===== config.mk =====
export PLATFORM = asap7
export DESIGN_NAME = pipeline_hazard_ctrl
export DESIGN_NICKNAME = d
export VERILOG_FILES = /design/src/rtl/pipeline_hazard_ctrl.sv
export SDC_FILE = /design/constraint.sdc
export NUM_CORES = 1
export LEC_CHECK = 0
export BUFFER_PORTS_ARGS = -buffer_cell BUFx3_ASAP7_75t_R
export CORE_ASPECT_RATIO = 1.4
export CORE_MARGIN = 1
export CORE_UTILIZATION = 26
export CORNER = TC
export DETAILED_ROUTE_END_ITERATION = 8
export PLACE_DENSITY = 0.61
export REMOVE_ABC_BUFFERS = 1
export SLEW_MARGIN = 30
export SYNTH_ARGS = -nofsm -noshare
export SYNTH_HDL_FRONTEND = slang
export SYNTH_SLANG_ARGS = --single-unit

===== constraint.sdc =====
# times in ps, capacitances in fF
create_clock -name clk -period 240 [get_ports clk]
set_clock_uncertainty 5 [all_clocks]
set_input_delay 24 -clock clk [delete_from_list [all_inputs] [get_ports clk]]
set_output_delay 24 -clock clk [all_outputs]
set_load 5 [all_outputs]

===== src/rtl/pipeline_hazard_ctrl.sv =====
`default_nettype none
// ============================================================================
// Module   : pipeline_hazard_ctrl
// Purpose  : Stall/bubble scheduler for a 5-stage F/D/E/M/W pipeline.
//            Resolves data-memory waits, jump-in-M flushes, load-use
//            interlocks and fetch waits in fixed priority order, and tracks
//            multi-cycle data-memory waits with a timeout flag.
// Options  : HAZARD_PERF_CNT_EN adds stall/flush/load-use performance
//            counters and the perf_clr input.
// Revision : 1.0 - initial release
// ============================================================================
module pipeline_hazard_ctrl #(
   parameter int DMEM_TIMEOUT = 255,
   parameter int REG_W        = 5
) (
   input  logic             clk,
   input  logic             reset,
   input  logic [REG_W-1:0] d_rs,
   input  logic [REG_W-1:0] d_rt,
   input  logic             d_use_rs,
   input  logic             d_use_rt,
   input  logic             e_wreg,
   input  logic             e_m2reg,
   input  logic [REG_W-1:0] e_rn,
   input  logic             m_m2reg,
   input  logic             m_wmem,
   input  logic             m_valid,
   input  logic             m_do_jmp_in_m,
   input  logic             dmem_ready,
   input  logic             imem_ready,
   output logic             f_stall,
   output logic             d_stall,
   output logic             d_bubble,
   output logic             e_stall,
   output logic             e_bubble,
   output logic             m_stall,
   output logic             m_bubble,
   output logic             w_bubble,
`ifdef HAZARD_PERF_CNT_EN
   input  logic             perf_clr,
   output logic [31:0]      perf_stall_cnt,
   output logic [31:0]      perf_flush_cnt,
   output logic [31:0]      perf_luh_cnt,
`endif
   output logic             busy_dmem,
   output logic             err_timeout
);

   typedef enum logic [0:0] {
      ST_RUN       = 1'b0,
      ST_DMEM_WAIT = 1'b1
   } state_t;

   localparam logic [7:0] C_TIMEOUT = 8'(DMEM_TIMEOUT);

   state_t     state_q, state_d;
   logic [7:0] wait_cnt_q, wait_cnt_d;

   logic w_mem_req;
   logic w_data_wait;
   logic w_luh;

   assign w_mem_req   = m_valid & (m_m2reg | m_wmem);
   assign w_data_wait = w_mem_req & ~dmem_ready;
   // Register 0 is hardwired, so a load targeting it never interlocks.
   assign w_luh = e_wreg & e_m2reg & (e_rn != '0) &
                  ((d_use_rs & (d_rs == e_rn)) | (d_use_rt & (d_rt == e_rn)));

   assign busy_dmem = (state_q == ST_DMEM_WAIT);

   // Prioritised stall/bubble decode, wait-state FSM and timeout counter next-state.
   always_comb begin
      f_stall     = 1'b0;
      d_stall     = 1'b0;
      d_bubble    = 1'b0;
      e_stall     = 1'b0;
      e_bubble    = 1'b0;
      m_stall     = 1'b0;
      m_bubble    = 1'b0;
      w_bubble    = 1'b0;
      err_timeout = 1'b0;
      state_d     = state_q;
      wait_cnt_d  = 8'd0;

      if (reset) begin
         d_bubble = 1'b1;
         e_bubble = 1'b1;
         m_bubble = 1'b1;
         w_bubble = 1'b1;
      end else if (w_data_wait) begin
         // Freeze F..M; W receives a bubble while the access is outstanding.
         f_stall  = 1'b1;
         d_stall  = 1'b1;
         e_stall  = 1'b1;
         m_stall  = 1'b1;
         w_bubble = 1'b1;
      end else if (m_do_jmp_in_m) begin
         // F loads the jump target, so it is never stalled here even on imem wait.
         d_bubble = 1'b1;
         e_bubble = 1'b1;
         m_bubble = 1'b1;
      end else if (w_luh) begin
         // D holds, so a concurrent fetch wait needs no D bubble.
         f_stall  = 1'b1;
         d_stall  = 1'b1;
         e_bubble = 1'b1;
      end else if (!imem_ready) begin
         f_stall  = 1'b1;
         d_bubble = 1'b1;
      end

      // Counter tracks consecutive wait cycles, saturating at the timeout value.
      if (w_data_wait) begin
         wait_cnt_d = (wait_cnt_q == C_TIMEOUT) ? wait_cnt_q : wait_cnt_q + 8'd1;
         err_timeout = ~reset & (wait_cnt_q != C_TIMEOUT) &
                       ((wait_cnt_q + 8'd1) == C_TIMEOUT);
      end

      case (state_q)
         ST_RUN:       if (w_data_wait)  state_d = ST_DMEM_WAIT;
         ST_DMEM_WAIT: if (!w_data_wait) state_d = ST_RUN;
         default:      state_d = ST_RUN;
      endcase
   end

   // State and wait-counter registers.
   always_ff @(posedge clk) begin
      if (reset) begin
         state_q    <= ST_RUN;
         wait_cnt_q <= 8'd0;
      end else begin
         state_q    <= state_d;
         wait_cnt_q <= wait_cnt_d;
      end
   end

`ifdef HAZARD_PERF_CNT_EN
   logic w_any_stall;
   logic w_flush_act;
   logic w_luh_act;

   assign w_any_stall = f_stall | d_stall | e_stall | m_stall;
   assign w_flush_act = ~reset & ~w_data_wait & m_do_jmp_in_m;
   assign w_luh_act   = ~reset & ~w_data_wait & ~m_do_jmp_in_m & w_luh;

   // Free-running event counters; a clear request beats a same-cycle increment.
   always_ff @(posedge clk) begin
      if (reset || perf_clr) begin
         perf_stall_cnt <= 32'd0;
         perf_flush_cnt <= 32'd0;
         perf_luh_cnt   <= 32'd0;
      end else begin
         if (w_any_stall) perf_stall_cnt <= perf_stall_cnt + 32'd1;
         if (w_flush_act) perf_flush_cnt <= perf_flush_cnt + 32'd1;
         if (w_luh_act)   perf_luh_cnt   <= perf_luh_cnt + 32'd1;
      end
   end
`endif

endmodule
`default_nettype wire

Word level (Yosys, flattened, before mapping)
Index checks and enable logic that the tools add are counted.
{"block": "classes", "n_addsub": 1, "n_eq_ne": 5, "n_mux": 23, "n_bitwise": 14, "reduce_logical": 2}
{"cell": "$mux W1", "n": 23}
{"cell": "$eq A8 B8 Y1 const B", "n": 2}
{"cell": "$eq A5 B5 Y1", "n": 2}
{"cell": "$and A1 B1 Y1", "n": 9}
{"cell": "$add A8 B1 Y8 const B", "n": 1}
{"cell": "$ne A8 B8 Y1 const B", "n": 1}
{"cell": "$reduce_bool A5 Y1", "n": 1}
{"cell": "$not A1 Y1", "n": 3}
{"cell": "$or A1 B1 Y1", "n": 2}
{"cell": "$reduce_or A2 Y1", "n": 1}
{"block": "word_totals", "reg_bits": 9, "out_inout_bits": 10, "word_cells": 47}

Logic depth before layout (Yosys ltp)
Gate-level depths: netlist of the first run.
{"block": "depth", "ltp_word": 8, "ltp_mapped": 5}

Least setup slack after synthesis of the first run
No wires, ideal clock.
{"block": "synth_path", "path_type": "flip-flop to flip-flop", "start": "reg wait_cnt_q[2]", "end": "reg wait_cnt_q[3]", "setup_time_ps": 18.8, "arrival_ps": 203.9, "t_required_ps": 216.2, "path_slack_ps": 12.3, "stages_incl_launch_ff": 6, "path_buffers": 1, "path_cell_list": "DFFHQNx1 > OR5x1 > BUFx3 > OA31x2 > AOI21x1 > OA21x2"}
{"block": "synth_between", "elab_chain_cells": 1}
{"item": "start, declared", "line": "57", "source": "logic [7:0] wait_cnt_q, wait_cnt_d;"}
{"item": "start signal, assigned", "line": "133", "source": "wait_cnt_q <= wait_cnt_d;"}
{"item": "$add A8 B1 Y8 or $eq A8 B8 Y1 (tied branches)", "line": "114", "source": "wait_cnt_d = (wait_cnt_q == C_TIMEOUT) ? wait_cnt_q : wait_cnt_q + 8'd1;"}
Parallel ways exist; a longest one is shown, timed or not.
A chain may end at the register's enable or synchronous reset.

Worst setup path in the final report of the first run
{"block": "layout_path", "start": "reg wait_cnt_q[3]", "end": "out err_timeout"}
{"block": "layout_between", "elab_chain_cells": 4}
{"item": "$add A8 B1 Y8 or $ne A8 B8 Y1 (tied branches)", "line": "116, 115"}
{"item": "$eq A8 B8 Y1 or $and A1 B1 Y1 (tied branches)", "line": "116, 115"}
{"item": "$and A1 B1 Y1 *", "line": "115", "source": "err_timeout = ~reset & (wait_cnt_q != C_TIMEOUT) &"}
{"item": "$mux W1 *", "line": "113", "source": "if (w_data_wait) begin"}
{"item": "end, declared", "line": "46", "source": "output logic err_timeout"}
Every way passes the cells marked *; elsewhere a longest branch is shown, timed or not.

==> results.md, run 1 <==
* Die Height at roughly 9.2 µm
* Deepest clock path buffer count at 2
* Synth Area per Inst at around 0.13 µm²
* Cells on worst reg2reg path at 5
* M2 Use GR at 0.0744
* M4 Use GR at 0.0302
* Final Util at 0.420
* Hold Path Depth at 3
* Simple-gate portion of the synthesized area at 0.239
* Cell family with most CP delay: simple AND/OR/NAND/NOR gates
* Cell Rows at 26
* CP bufs+invs at 2
* Largest net degree at the start of global routing at 10
* Ys Warns at 1
* P&R area growth vs syn at 55.7%
* Via density per instance at 4.80
* WL final at approximately 210 µm
* CTS Sinks at 9
* Share of layout cells above drive strength 1 at 0.602
* First-pass GRT wire length at roughly 370 µm
* Min-Delay Endpoint: busy_dmem
* Switching share of power at 0.258
* Critical path peak fanout at 2
* Hold WC Path Type: input port to flop
* Drt pass-1 iters at 2
* Fmax at between 3000 and 4000 MHz
* Core ar. at 36.0 µm²
* Compound-cell area share of the yosys netlist at 0.212
* Clock power share at 0.282
* Commonest cells after routing, fill and taps aside: BUFx3, XNOR2x2, DFFHQNx1
* I/O pins at 37
* Critical Path Stages at 5
* Outcome: complete, but fails checks
* Leakage power figure at roughly 14 nW
* Post-route DRC at 0
* Die area at around 66 µm²
* Critical Path, Cell by Cell: BUFx3 > OR4x1 > OR4x1 > NOR2x1 > BUFx3
* Maximum VDD drop at 3.30 mV
* Fill cells at ~190
* Gate power share at 0.316
* Reg-to-Reg Start: wait_cnt_q[2]
* Unrepaired setup endpoints after global routing: yes
* Post-synthesis register bit count at 9
* Hold buffer count at cts at 0
* Worst Max-Slew Pin Slew at between 50 and 60 ps
* Max stage delay cell, worst path: DFFHQNx1
* P_int at about 83 µW
* Number of max-cap violations at 0
* Hold_ws at about 31 ps
* Tot GR Track Use at 0.0433
* Final Critical Period at approximately 260 ps
* Pwr Density at 7400 nW/µm²
* Initial Util at 0.270
* Clock Pin Slew Worst Setup and Hold Paths at roughly 18 ps
* N_diodes at 0
* Commonest non-fill, non-tap cell in the layout: BUFx3
* Root Buffer: BUFx2
* Detailed-route via count at just over 800
* Net Sw Power at slightly below 30 µW
* H-tree levels at 1
* Reg power frac at 0.403
* Adder-cell share of the synthesized area at 0
* Crit Reg-Reg Endpoint: wait_cnt_q[2]
* Num CTS Buffers at 3
* Post-synth cell types at 26
* Register area share after synthesis at 0.270
* Data arrival, critical path at 228 ps
* Final Wtd Congestion at around 0.51
* DRT iter0 DRCs at 19
* Hpwl dp at approximately 190 µm
* Post-route setup slack at -16.8 ps
* Vias in the first global route at about 910
* Ys flop type: DFFHQNx1
* Req. time, crit path at approximately 210 ps
* Slew margin rel. at 0.818
* Mapped cell area at a little under 10 µm²
* Failing checks: negative setup slack
* Worst R2R Setup Slack at between 10 and 15 ps
* Slew Limit Fails at 0
* Final count of hold timing violations at 0
* PortBufs at 36
* GRT M3 Usage at 0.0836
* Finish-stage setup viols at 1
* Congestion Overflow GR at 0
* Clock latency on the worst-skew pair at about 38 ps
* Worst hold start: dmem_ready
* DR WL/cell at between 1 and 1.5 µm
* Fin crit share at 1.07
* Cells after Synth at 73
* Post-synth ARST share at 0
* Final nets at between 100 and 150
* Crit path largest cell delay at roughly 55 ps
* Worst Path Class, Setup: flop to output port
* Post-route ant nets at 0
* XOR/XNOR Fraction of Synth Area at 0.216
* Main combinational cell family by area after synthesis: simple AND/OR/NAND/NOR gates
* Critical Path Source Type: flop
* Crit end category: output port
* Gr busiest metal: M3
* CTS tree: done
* Die X at 7.16 µm
## worst min-delay path: cells and delay by family
kind | cells | cell delay (ps)
simple gates | 1 | 26
buf+inv | 2 | 35
## how the worst max path moves through the flow
stage	start	endpoint	slack (ps)
floorplan	m_m2reg	d_bubble	4
CTS	wait_cnt_q[3]	err_timeout	-19
global route	wait_cnt_q[3]	err_timeout	-26
global placement	wait_cnt_q[2]	err_timeout	2
detailed placement	wait_cnt_q[2]	err_timeout	-0.8
finish	wait_cnt_q[3]	err_timeout	-17
## cell type report
class	instances	area [µm²]	share of cell area
flip-flops and latches	9	2.62	0.174
clock buffers	4	0.292	0.0193
repair buffers	44	3.85	0.255
inverters	8	0.365	0.0241
multi-input cells	53	6.47	0.428
well taps	52	1.52	0.100
## flip-flops by register name, summed over array words and instances, names as in the netlist
signal and count:
wait_cnt_q 8, busy_dmem 1
## timing repair
| action | 4_1_cts | 5_1_grt |
|---|---|---|
| pin swaps | 3 | 0 |
| gates resized for setup | 0 | 0 |
| hold endpoints to repair | 0 | 0 |
| setup endpoints to repair | 1 | 1 |
| setup buffers | 3 | 0 |
## metrics by stage
step / instance area, µm² / std cells / worst slack [ps] / power [mW] / setup TNS (ps)
global placement: 14.6 / 163 / 1.80 / 0.0820 / 0
detailed placement: 14.6 / 163 / -0.780 / 0.0822 / -0.780
finish: 15.1 / 170 / -16.8 / 0.112 / -16.8
floorplan: 9.46 / 70 / 3.57 / 0.0650 / 0
global route: 15.1 / 170 / -26.0 / 0.117 / -26.0
CTS: 15.1 / 170 / -19.1 / 0.113 / -19.1
## kinds of logic after synthesis
group | Yosys count
compound gates | 16
buf+inv | 11
simple gates | 24
xor+xnor | 13
flops | 9
## layer usage
metal	up-vias	wire length, µm
M7	-	0
M4	14	30
M1	345	-
M6	0	0
M3	54	100
M2	403	65
M5	0	13
## Yosys cell counts, drive strengths merged (3+ instances only)
library cell,number,area (µm²)
BUF,3,0.248
INV,8,0.365
AOI21,5,0.583
AND2,4,0.408
DFFHQN,9,2.62
NOR2,4,0.350
OR4,5,0.510
XNOR2,13,2.10
AND3,3,0.262
## power by group through the flow
stage	Clock, mW	Combinational, mW	Sequential [mW]
floorplan	0	0.0182	0.0468
global placement	0	0.0354	0.0466
detailed placement	0	0.0356	0.0466
CTS	0.0327	0.0356	0.0450
global route	0.0350	0.0368	0.0449
finish	0.0315	0.0353	0.0451
No activity file was read; power rests on OpenSTA's default activity.
==> run 2: changes to the inputs <==
Settings changed: CORE_UTILIZATION 26 to 30, PLACE_DENSITY 0.61 to 0.66.
==> results.md, run 2 (synthesis results as in run 1) <==
* Outcome: complete, but fails checks (unchanged)
* Failing checks: negative setup slack (unchanged)
* Clock power share at 0.288 (was 0.282)
* Num CTS Buffers at 3 (unchanged)
* Die area at 59.4 µm² (was 66.1 µm²)
* Core ar. at 30.8 µm² (was 36.0 µm²)
* Post-route setup slack at -18.5 ps (was -16.8 ps)
* H-tree levels at 1 (unchanged)
* WL final at 204 µm (was 211 µm)
* Hold buffer count at cts at 0 (unchanged)
* Unrepaired setup endpoints after global routing: yes (unchanged)
* Reg power frac at 0.399 (was 0.403)
* Max reg flops at 8 (unchanged)
* Placed cell count at 159 (was 163)
* Deepest clock path buffer count at 2 (unchanged)
* GRT M3 Usage at 0.0894 (was 0.0836)
* Final nets at 147 (was 146)
* I/O pins at 37 (unchanged)
* Fill cells at 153 (was 186)
* Fin crit share at 1.08 (was 1.07)
* Finish-stage setup viols at 1 (unchanged)
* Commonest cells after routing, fill and taps aside: BUFx3, XNOR2x2, DFFHQNx1 (unchanged)
* DR WL/cell at 1.22 µm (was 1.24 µm)
* DRT iter0 DRCs at 29 (was 19)
* Biggest register: wait_cnt_q (unchanged)
* Final Util at 0.490 (was 0.420)
* Req. time, crit path at 211 ps (about the same)
* Share of layout cells above drive strength 1 at 0.605 (was 0.602)
* Die X at 6.81 µm (was 7.16 µm)
* Initial Util at 0.315 (was 0.270)
* N_diodes at 0 (unchanged)
* Final Critical Period at 259 ps (was 257 ps)
* Vias in the first global route at 867 (was 909)
* Worst Max-Slew Pin Slew at 59.5 ps (was 58.4 ps)
* Post-route ant nets at 0 (unchanged)
* Largest net degree at the start of global routing at 10 (unchanged)
* Pwr Density at 7480 nW/µm² (was 7400 nW/µm²)
* Post-route DRC at 0 (unchanged)
* Hold WC Path Type: input port to flop (unchanged)
* Final count of hold timing violations at 0 (unchanged)
* P_int at 83.0 µW (about the same)
* CTS Sinks at 9 (unchanged)
* Root Buffer: BUFx2 (unchanged)
* Final std cells w/o fill at 167 (was 170)
* Die Height at 8.73 µm (was 9.23 µm)
* Clock latency on the worst-skew pair at 39 ps (was 38 ps)
* CTS tree: done (unchanged)
* Slew margin rel. at 0.814 (was 0.818)
* Gr busiest metal: M3 (unchanged)
* Slew Limit Fails at 0 (unchanged)
* Worst Path Class, Setup: flop to output port (unchanged)
* Net Sw Power at 29.8 µW (was 28.9 µW)
* Detailed-route via count at 799 (was 816)
* Maximum VDD drop at 2.67 mV (was 3.30 mV)
* Crit end category: output port (unchanged)
* Fmax at 3870 MHz (was 3890 MHz)
* Clock Pin Slew Worst Setup and Hold Paths at 18 ps (about the same)
* M4 Use GR at 0.0349 (was 0.0302)
* PortBufs at 36 (unchanged)
* First-pass GRT wire length at 343 µm (was 372 µm)
* Hpwl dp at 180 µm (was 192 µm)
* M2 Use GR at 0.0722 (was 0.0744)
* Data arrival, critical path at 230 ps (was 228 ps)
* Leakage power figure at 13.8 nW (was 13.6 nW)
* Gate power share at 0.313 (was 0.316)
* Number of max-cap violations at 0 (unchanged)
* Congestion Overflow GR at 0 (unchanged)
* Critical path peak fanout at 4 (was 2)
* Final Wtd Congestion at 0.520 (was 0.513)
* Via density per instance at 4.78 (was 4.80)
* Cell Rows at 24 (was 26)
* Switching share of power at 0.264 (was 0.258)
* Tot GR Track Use at 0.0451 (was 0.0433)
* Drt pass-1 iters at 2 (unchanged)
* Critical Path Source Type: flop (unchanged)
* P&R area growth vs syn at 55.4% (was 55.7%)
* Commonest non-fill, non-tap cell in the layout: BUFx3 (unchanged)
[run 2: path summary, 6_finish.rpt]
path / to / depth (start not counted) / slack (ps) / startpoint
setup / recovery: err_timeout / 5 / -19 / wait_cnt_q[3]
hold / removal: busy_dmem / 3 / 28 / dmem_ready
setup reg to reg: wait_cnt_q[2] / 5 / 14 / wait_cnt_q[2]
hold reg to reg: wait_cnt_q[7] / 1 / 52 / wait_cnt_q[7]
[run 2: power by group through the flow]
| stage | clock network, mW | logic, mW | registers [mW] |
|---|---|---|---|
| floorplan | 0 | 0.0182 | 0.0468 |
| global placement | 0 | 0.0354 | 0.0466 |
| detailed placement | 0 | 0.0356 | 0.0466 |
| CTS | 0.0334 | 0.0357 | 0.0450 |
| global route | 0.0355 | 0.0367 | 0.0449 |
| finish | 0.0325 | 0.0353 | 0.0450 |
[run 2: critical path, cell delays in order, from the launching register on]
cell	delay, ps
DFFHQNx1	55
BUFx3	25
OR4x1	38
OR4x1	36
NOR2x1	13
BUFx3	23
[run 2: what timing repair did]
item,4_1_cts,5_1_grt
resized for setup,0,0
setup buffers,2,2
pin swaps,4,0
endpoints found under the setup margin,1,3
[run 2: final cells by class]
cell class                      count  area, µm²  share of cell area
Clock buffer                        4      0.292              0.0193
Inverter                            8      0.365              0.0242
Multi-Input combinational cell     53       6.47               0.429
Sequential cell                     9       2.62               0.174
Tap cell                           48       1.40              0.0928
Timing Repair Buffer               45       3.94               0.261
[run 2: routing by layer]
layer	share of wire	wire [µm]	vias to the layer above
M7	0	0	-
M6	0	0	0
M5	0.054	11	0
M4	0.16	32	11
M3	0.48	97	44
M2	0.30	61	397
M1	-	-	347
[run 2: through the flow]
stage                     setup WS, ps  area [µm²]  hold WS [ps]  power (mW)  TNS, ps
after global placement            1.31        14.4          50.6      0.0820        0
after detailed placement         -1.55        14.4          51.7      0.0822    -1.55
after floorplan                   3.57        9.46          49.3      0.0650        0
final                            -18.5        15.1          27.8       0.113    -18.5
after global routing             -28.3        15.1          30.0       0.117    -28.3
after CTS                        -21.0        14.9          29.3       0.114    -21.0
==> run 3: changes to the inputs <==
Clock period 240 ps to 260 ps, I/O delays scaled along.
==> results.md, run 3 (synthesis results as in run 1) <==
* Post-route DRC at 0 (unchanged)
* Outcome: complete, but fails checks (unchanged)
* PortBufs at 36 (unchanged)
* Final Power at 104 µW (was 113 µW)
* Fmax at just under 4000 MHz
* H-tree levels at 1 (unchanged)
* Root Buffer: BUFx2 (unchanged)
* Slew margin rel. at 0.822 (was 0.814)
* Crit path largest cell delay at 68 ps (was 55 ps)
* M4 WL at 29 µm (was 32 µm)
* Data arrival, critical path at 229 ps (was 230 ps)
* Reg power frac at 0.401 (was 0.399)
* Net Sw Power at 27.1 µW (was 29.8 µW)
* Gate power share at 0.314 (was 0.313)
* Tot GR Track Use at 0.0449 (was 0.0451)
* Hold WC Path Type: input port to flop (unchanged)
* Largest net degree at the start of global routing at 10 (unchanged)
* Max reg flops at 8 (unchanged)
* Commonest non-fill, non-tap cell in the layout: BUFx3 (unchanged)
* WL M3 at 93 µm (was 97 µm)
* Die area at 59.4 µm² (unchanged)
* Worst Max-Slew Pin Slew at 57.0 ps (was 59.5 ps)
* Switching share of power at 0.262 (was 0.264)
* WL final at 197 µm (was 204 µm)
* Detailed-route via count at 803 (was 799)
* Initial Util at 0.315 (unchanged)
* First-pass GRT wire length at 331 µm (was 343 µm)
* Worst R2R Setup Slack at 26 ps (was 14 ps)
* Share of layout cells above drive strength 1 at 0.598 (was 0.605)
* Finish-stage setup viols at 1 (unchanged)
* Post-place setup slack at 18.0 ps (was -1.55 ps)
* Hold_ws at 29.6 ps (was 27.8 ps)
* Fill cells at 180 (was 153)
* I/O pins at 37 (unchanged)
* Critical Path, Cell by Cell: OR5x1 > XNOR2x2 > NOR2x1 > BUFx3 (was BUFx3 > OR4x1 > OR4x1 > NOR2x1 > BUFx3)
* DRT iter0 DRCs at 14 (was 29)
* Hold buffer count at cts at 0 (unchanged)
* P_int at 76.6 µW (was 83.0 µW)
* Via density per instance at 4.87 (was 4.78)
* Biggest register: wait_cnt_q (unchanged)
* Num CTS Buffers at 3 (unchanged)
* Leakage power figure at 13.4 nW (was 13.8 nW)
* Clock power share at 0.286 (was 0.288)
* Final count of hold timing violations at 0 (unchanged)
* Worst Path Class, Setup: flop to output port (unchanged)
* Die X at 6.81 µm (unchanged)
* Die Height at 8.73 µm (unchanged)
* Final Critical Period at between 200 and 300 ps
* N_diodes at 0 (unchanged)
* Placed Area at 14.4 µm² (about the same)
* Failing checks: negative setup slack (unchanged)
* Commonest cells after routing, fill and taps aside: BUFx3, XNOR2x2, DFFHQNx1 (unchanged)
* Number of max-cap violations at 0 (unchanged)
* Pwr Density at 6960 nW/µm² (was 7480 nW/µm²)
* Critical path peak fanout at 5 (was 4)
* Critical Path Source Type: flop (unchanged)
* Placed cell count at 158 (was 159)
* Core ar. at 30.8 µm² (unchanged)
* Final Wtd Congestion at 0.531 (was 0.520)
* M2 wire length at 62 µm (was 61 µm)
* P&R area growth vs syn at 53.6% (was 55.4%)
* Maximum VDD drop at 2.54 mV (was 2.67 mV)
* Deepest clock path buffer count at 2 (unchanged)
* Slew Limit Fails at 0 (unchanged)
* Drt pass-1 iters at 2 (unchanged)
* Fin crit share at 1.00
* DR WL/cell at 1.19 µm (was 1.22 µm)
* Cell Rows at 24 (unchanged)
* Unrepaired setup endpoints after global routing: yes (unchanged)
* CTS tree: done (unchanged)
* Worst Setup SP: wait_cnt_q[2] (was wait_cnt_q[3])
* Final nets at 145 (was 147)
* Post-route setup slack at -0.144 ps (was -18.5 ps)
* Congestion Overflow GR at 0 (unchanged)
* Clock Pin Slew Worst Setup and Hold Paths at 18 ps (about the same)
* Cts repair resizes at 0 (unchanged)
* Hpwl dp at 177 µm (was 180 µm)
* Finished Cell Area at 14.9 µm² (was 15.1 µm²)
* Post-route ant nets at 0 (unchanged)
* Reg-to-Reg Start: wait_cnt_q[2] (unchanged)
* Clock latency on the worst-skew pair at 38 ps (was 39 ps)
* Crit end category: output port (unchanged)
* Worst hold start: dmem_ready (unchanged)
* Max stage delay cell, worst path: DFFHQNx1 (unchanged)
* CTS Sinks at 9 (unchanged)
* Vias in the first global route at 829 (was 867)
* Req. time, crit path at 229 ps (was 211 ps)
* Final std cells w/o fill at 165 (was 167)
==> run 3: cell count changes in the layout (fill, tap and decap cells not counted), sizes merged <==
cell,previous run,this run
BUF,49,47
==> run 3: area by class of cell <==
class / count / area (µm²) / share of cell area
sequential: 9 / 2.62 / 0.176
tap: 48 / 1.40 / 0.0938
timing repair buffer: 43 / 3.76 / 0.252
clock buffer: 4 / 0.292 / 0.0196
multi-input combinational: 53 / 6.47 / 0.434
inverter: 8 / 0.365 / 0.0244
==> run 3: per-stage QoR <==
step	utilization	TNS, ps
floorplan	-	0
global placement	0.466	0
detailed placement	0.466	0
CTS	0.484	-1.28
global route	0.484	-8.45
finish	0.484	-0.144
==> run 3: path summary, 6_finish.rpt <==
path	end	cells past startpoint
worst min-delay path	busy_dmem	3
worst max-delay path	err_timeout	4
worst min register to register	wait_cnt_q[7]	1
worst max register to register	wait_cnt_q[3]	5
==> run 3: power groups by stage <==
stage          registers (mW)  clock network [mW]  logic [mW]
3_5_place_dp           0.0430                   0      0.0328
5_1_grt                0.0415              0.0318      0.0338
2_1_floorplan          0.0432                   0      0.0168
3_3_place_gp           0.0430                   0      0.0327
4_1_cts                0.0415              0.0303      0.0329
6_report               0.0416              0.0297      0.0325
==> run 3: critical path, delay by kind of cell (launching register included) <==
kind	cells	cell delay (ps)
xor+xnor	1	35
simple gates	2	63
buf+inv	1	24
flops	1	68
==> run 3: repair_timing <==
action                                  in CTS  in global routing
pin swaps                                    4                  0
setup buffers                                3                  0
endpoints found under the setup margin       1                  1
hold endpoints to repair                     0                  0
==> run 3: layer usage <==
metal,vias up,part of all wire,track usage
M3,45,0.47,0.0821
M2,404,0.31,0.0800
M1,343,-,-
M5,0,0.056,0.0328
M7,-,0,0
M4,11,0.15,0.0268
M6,0,0,0
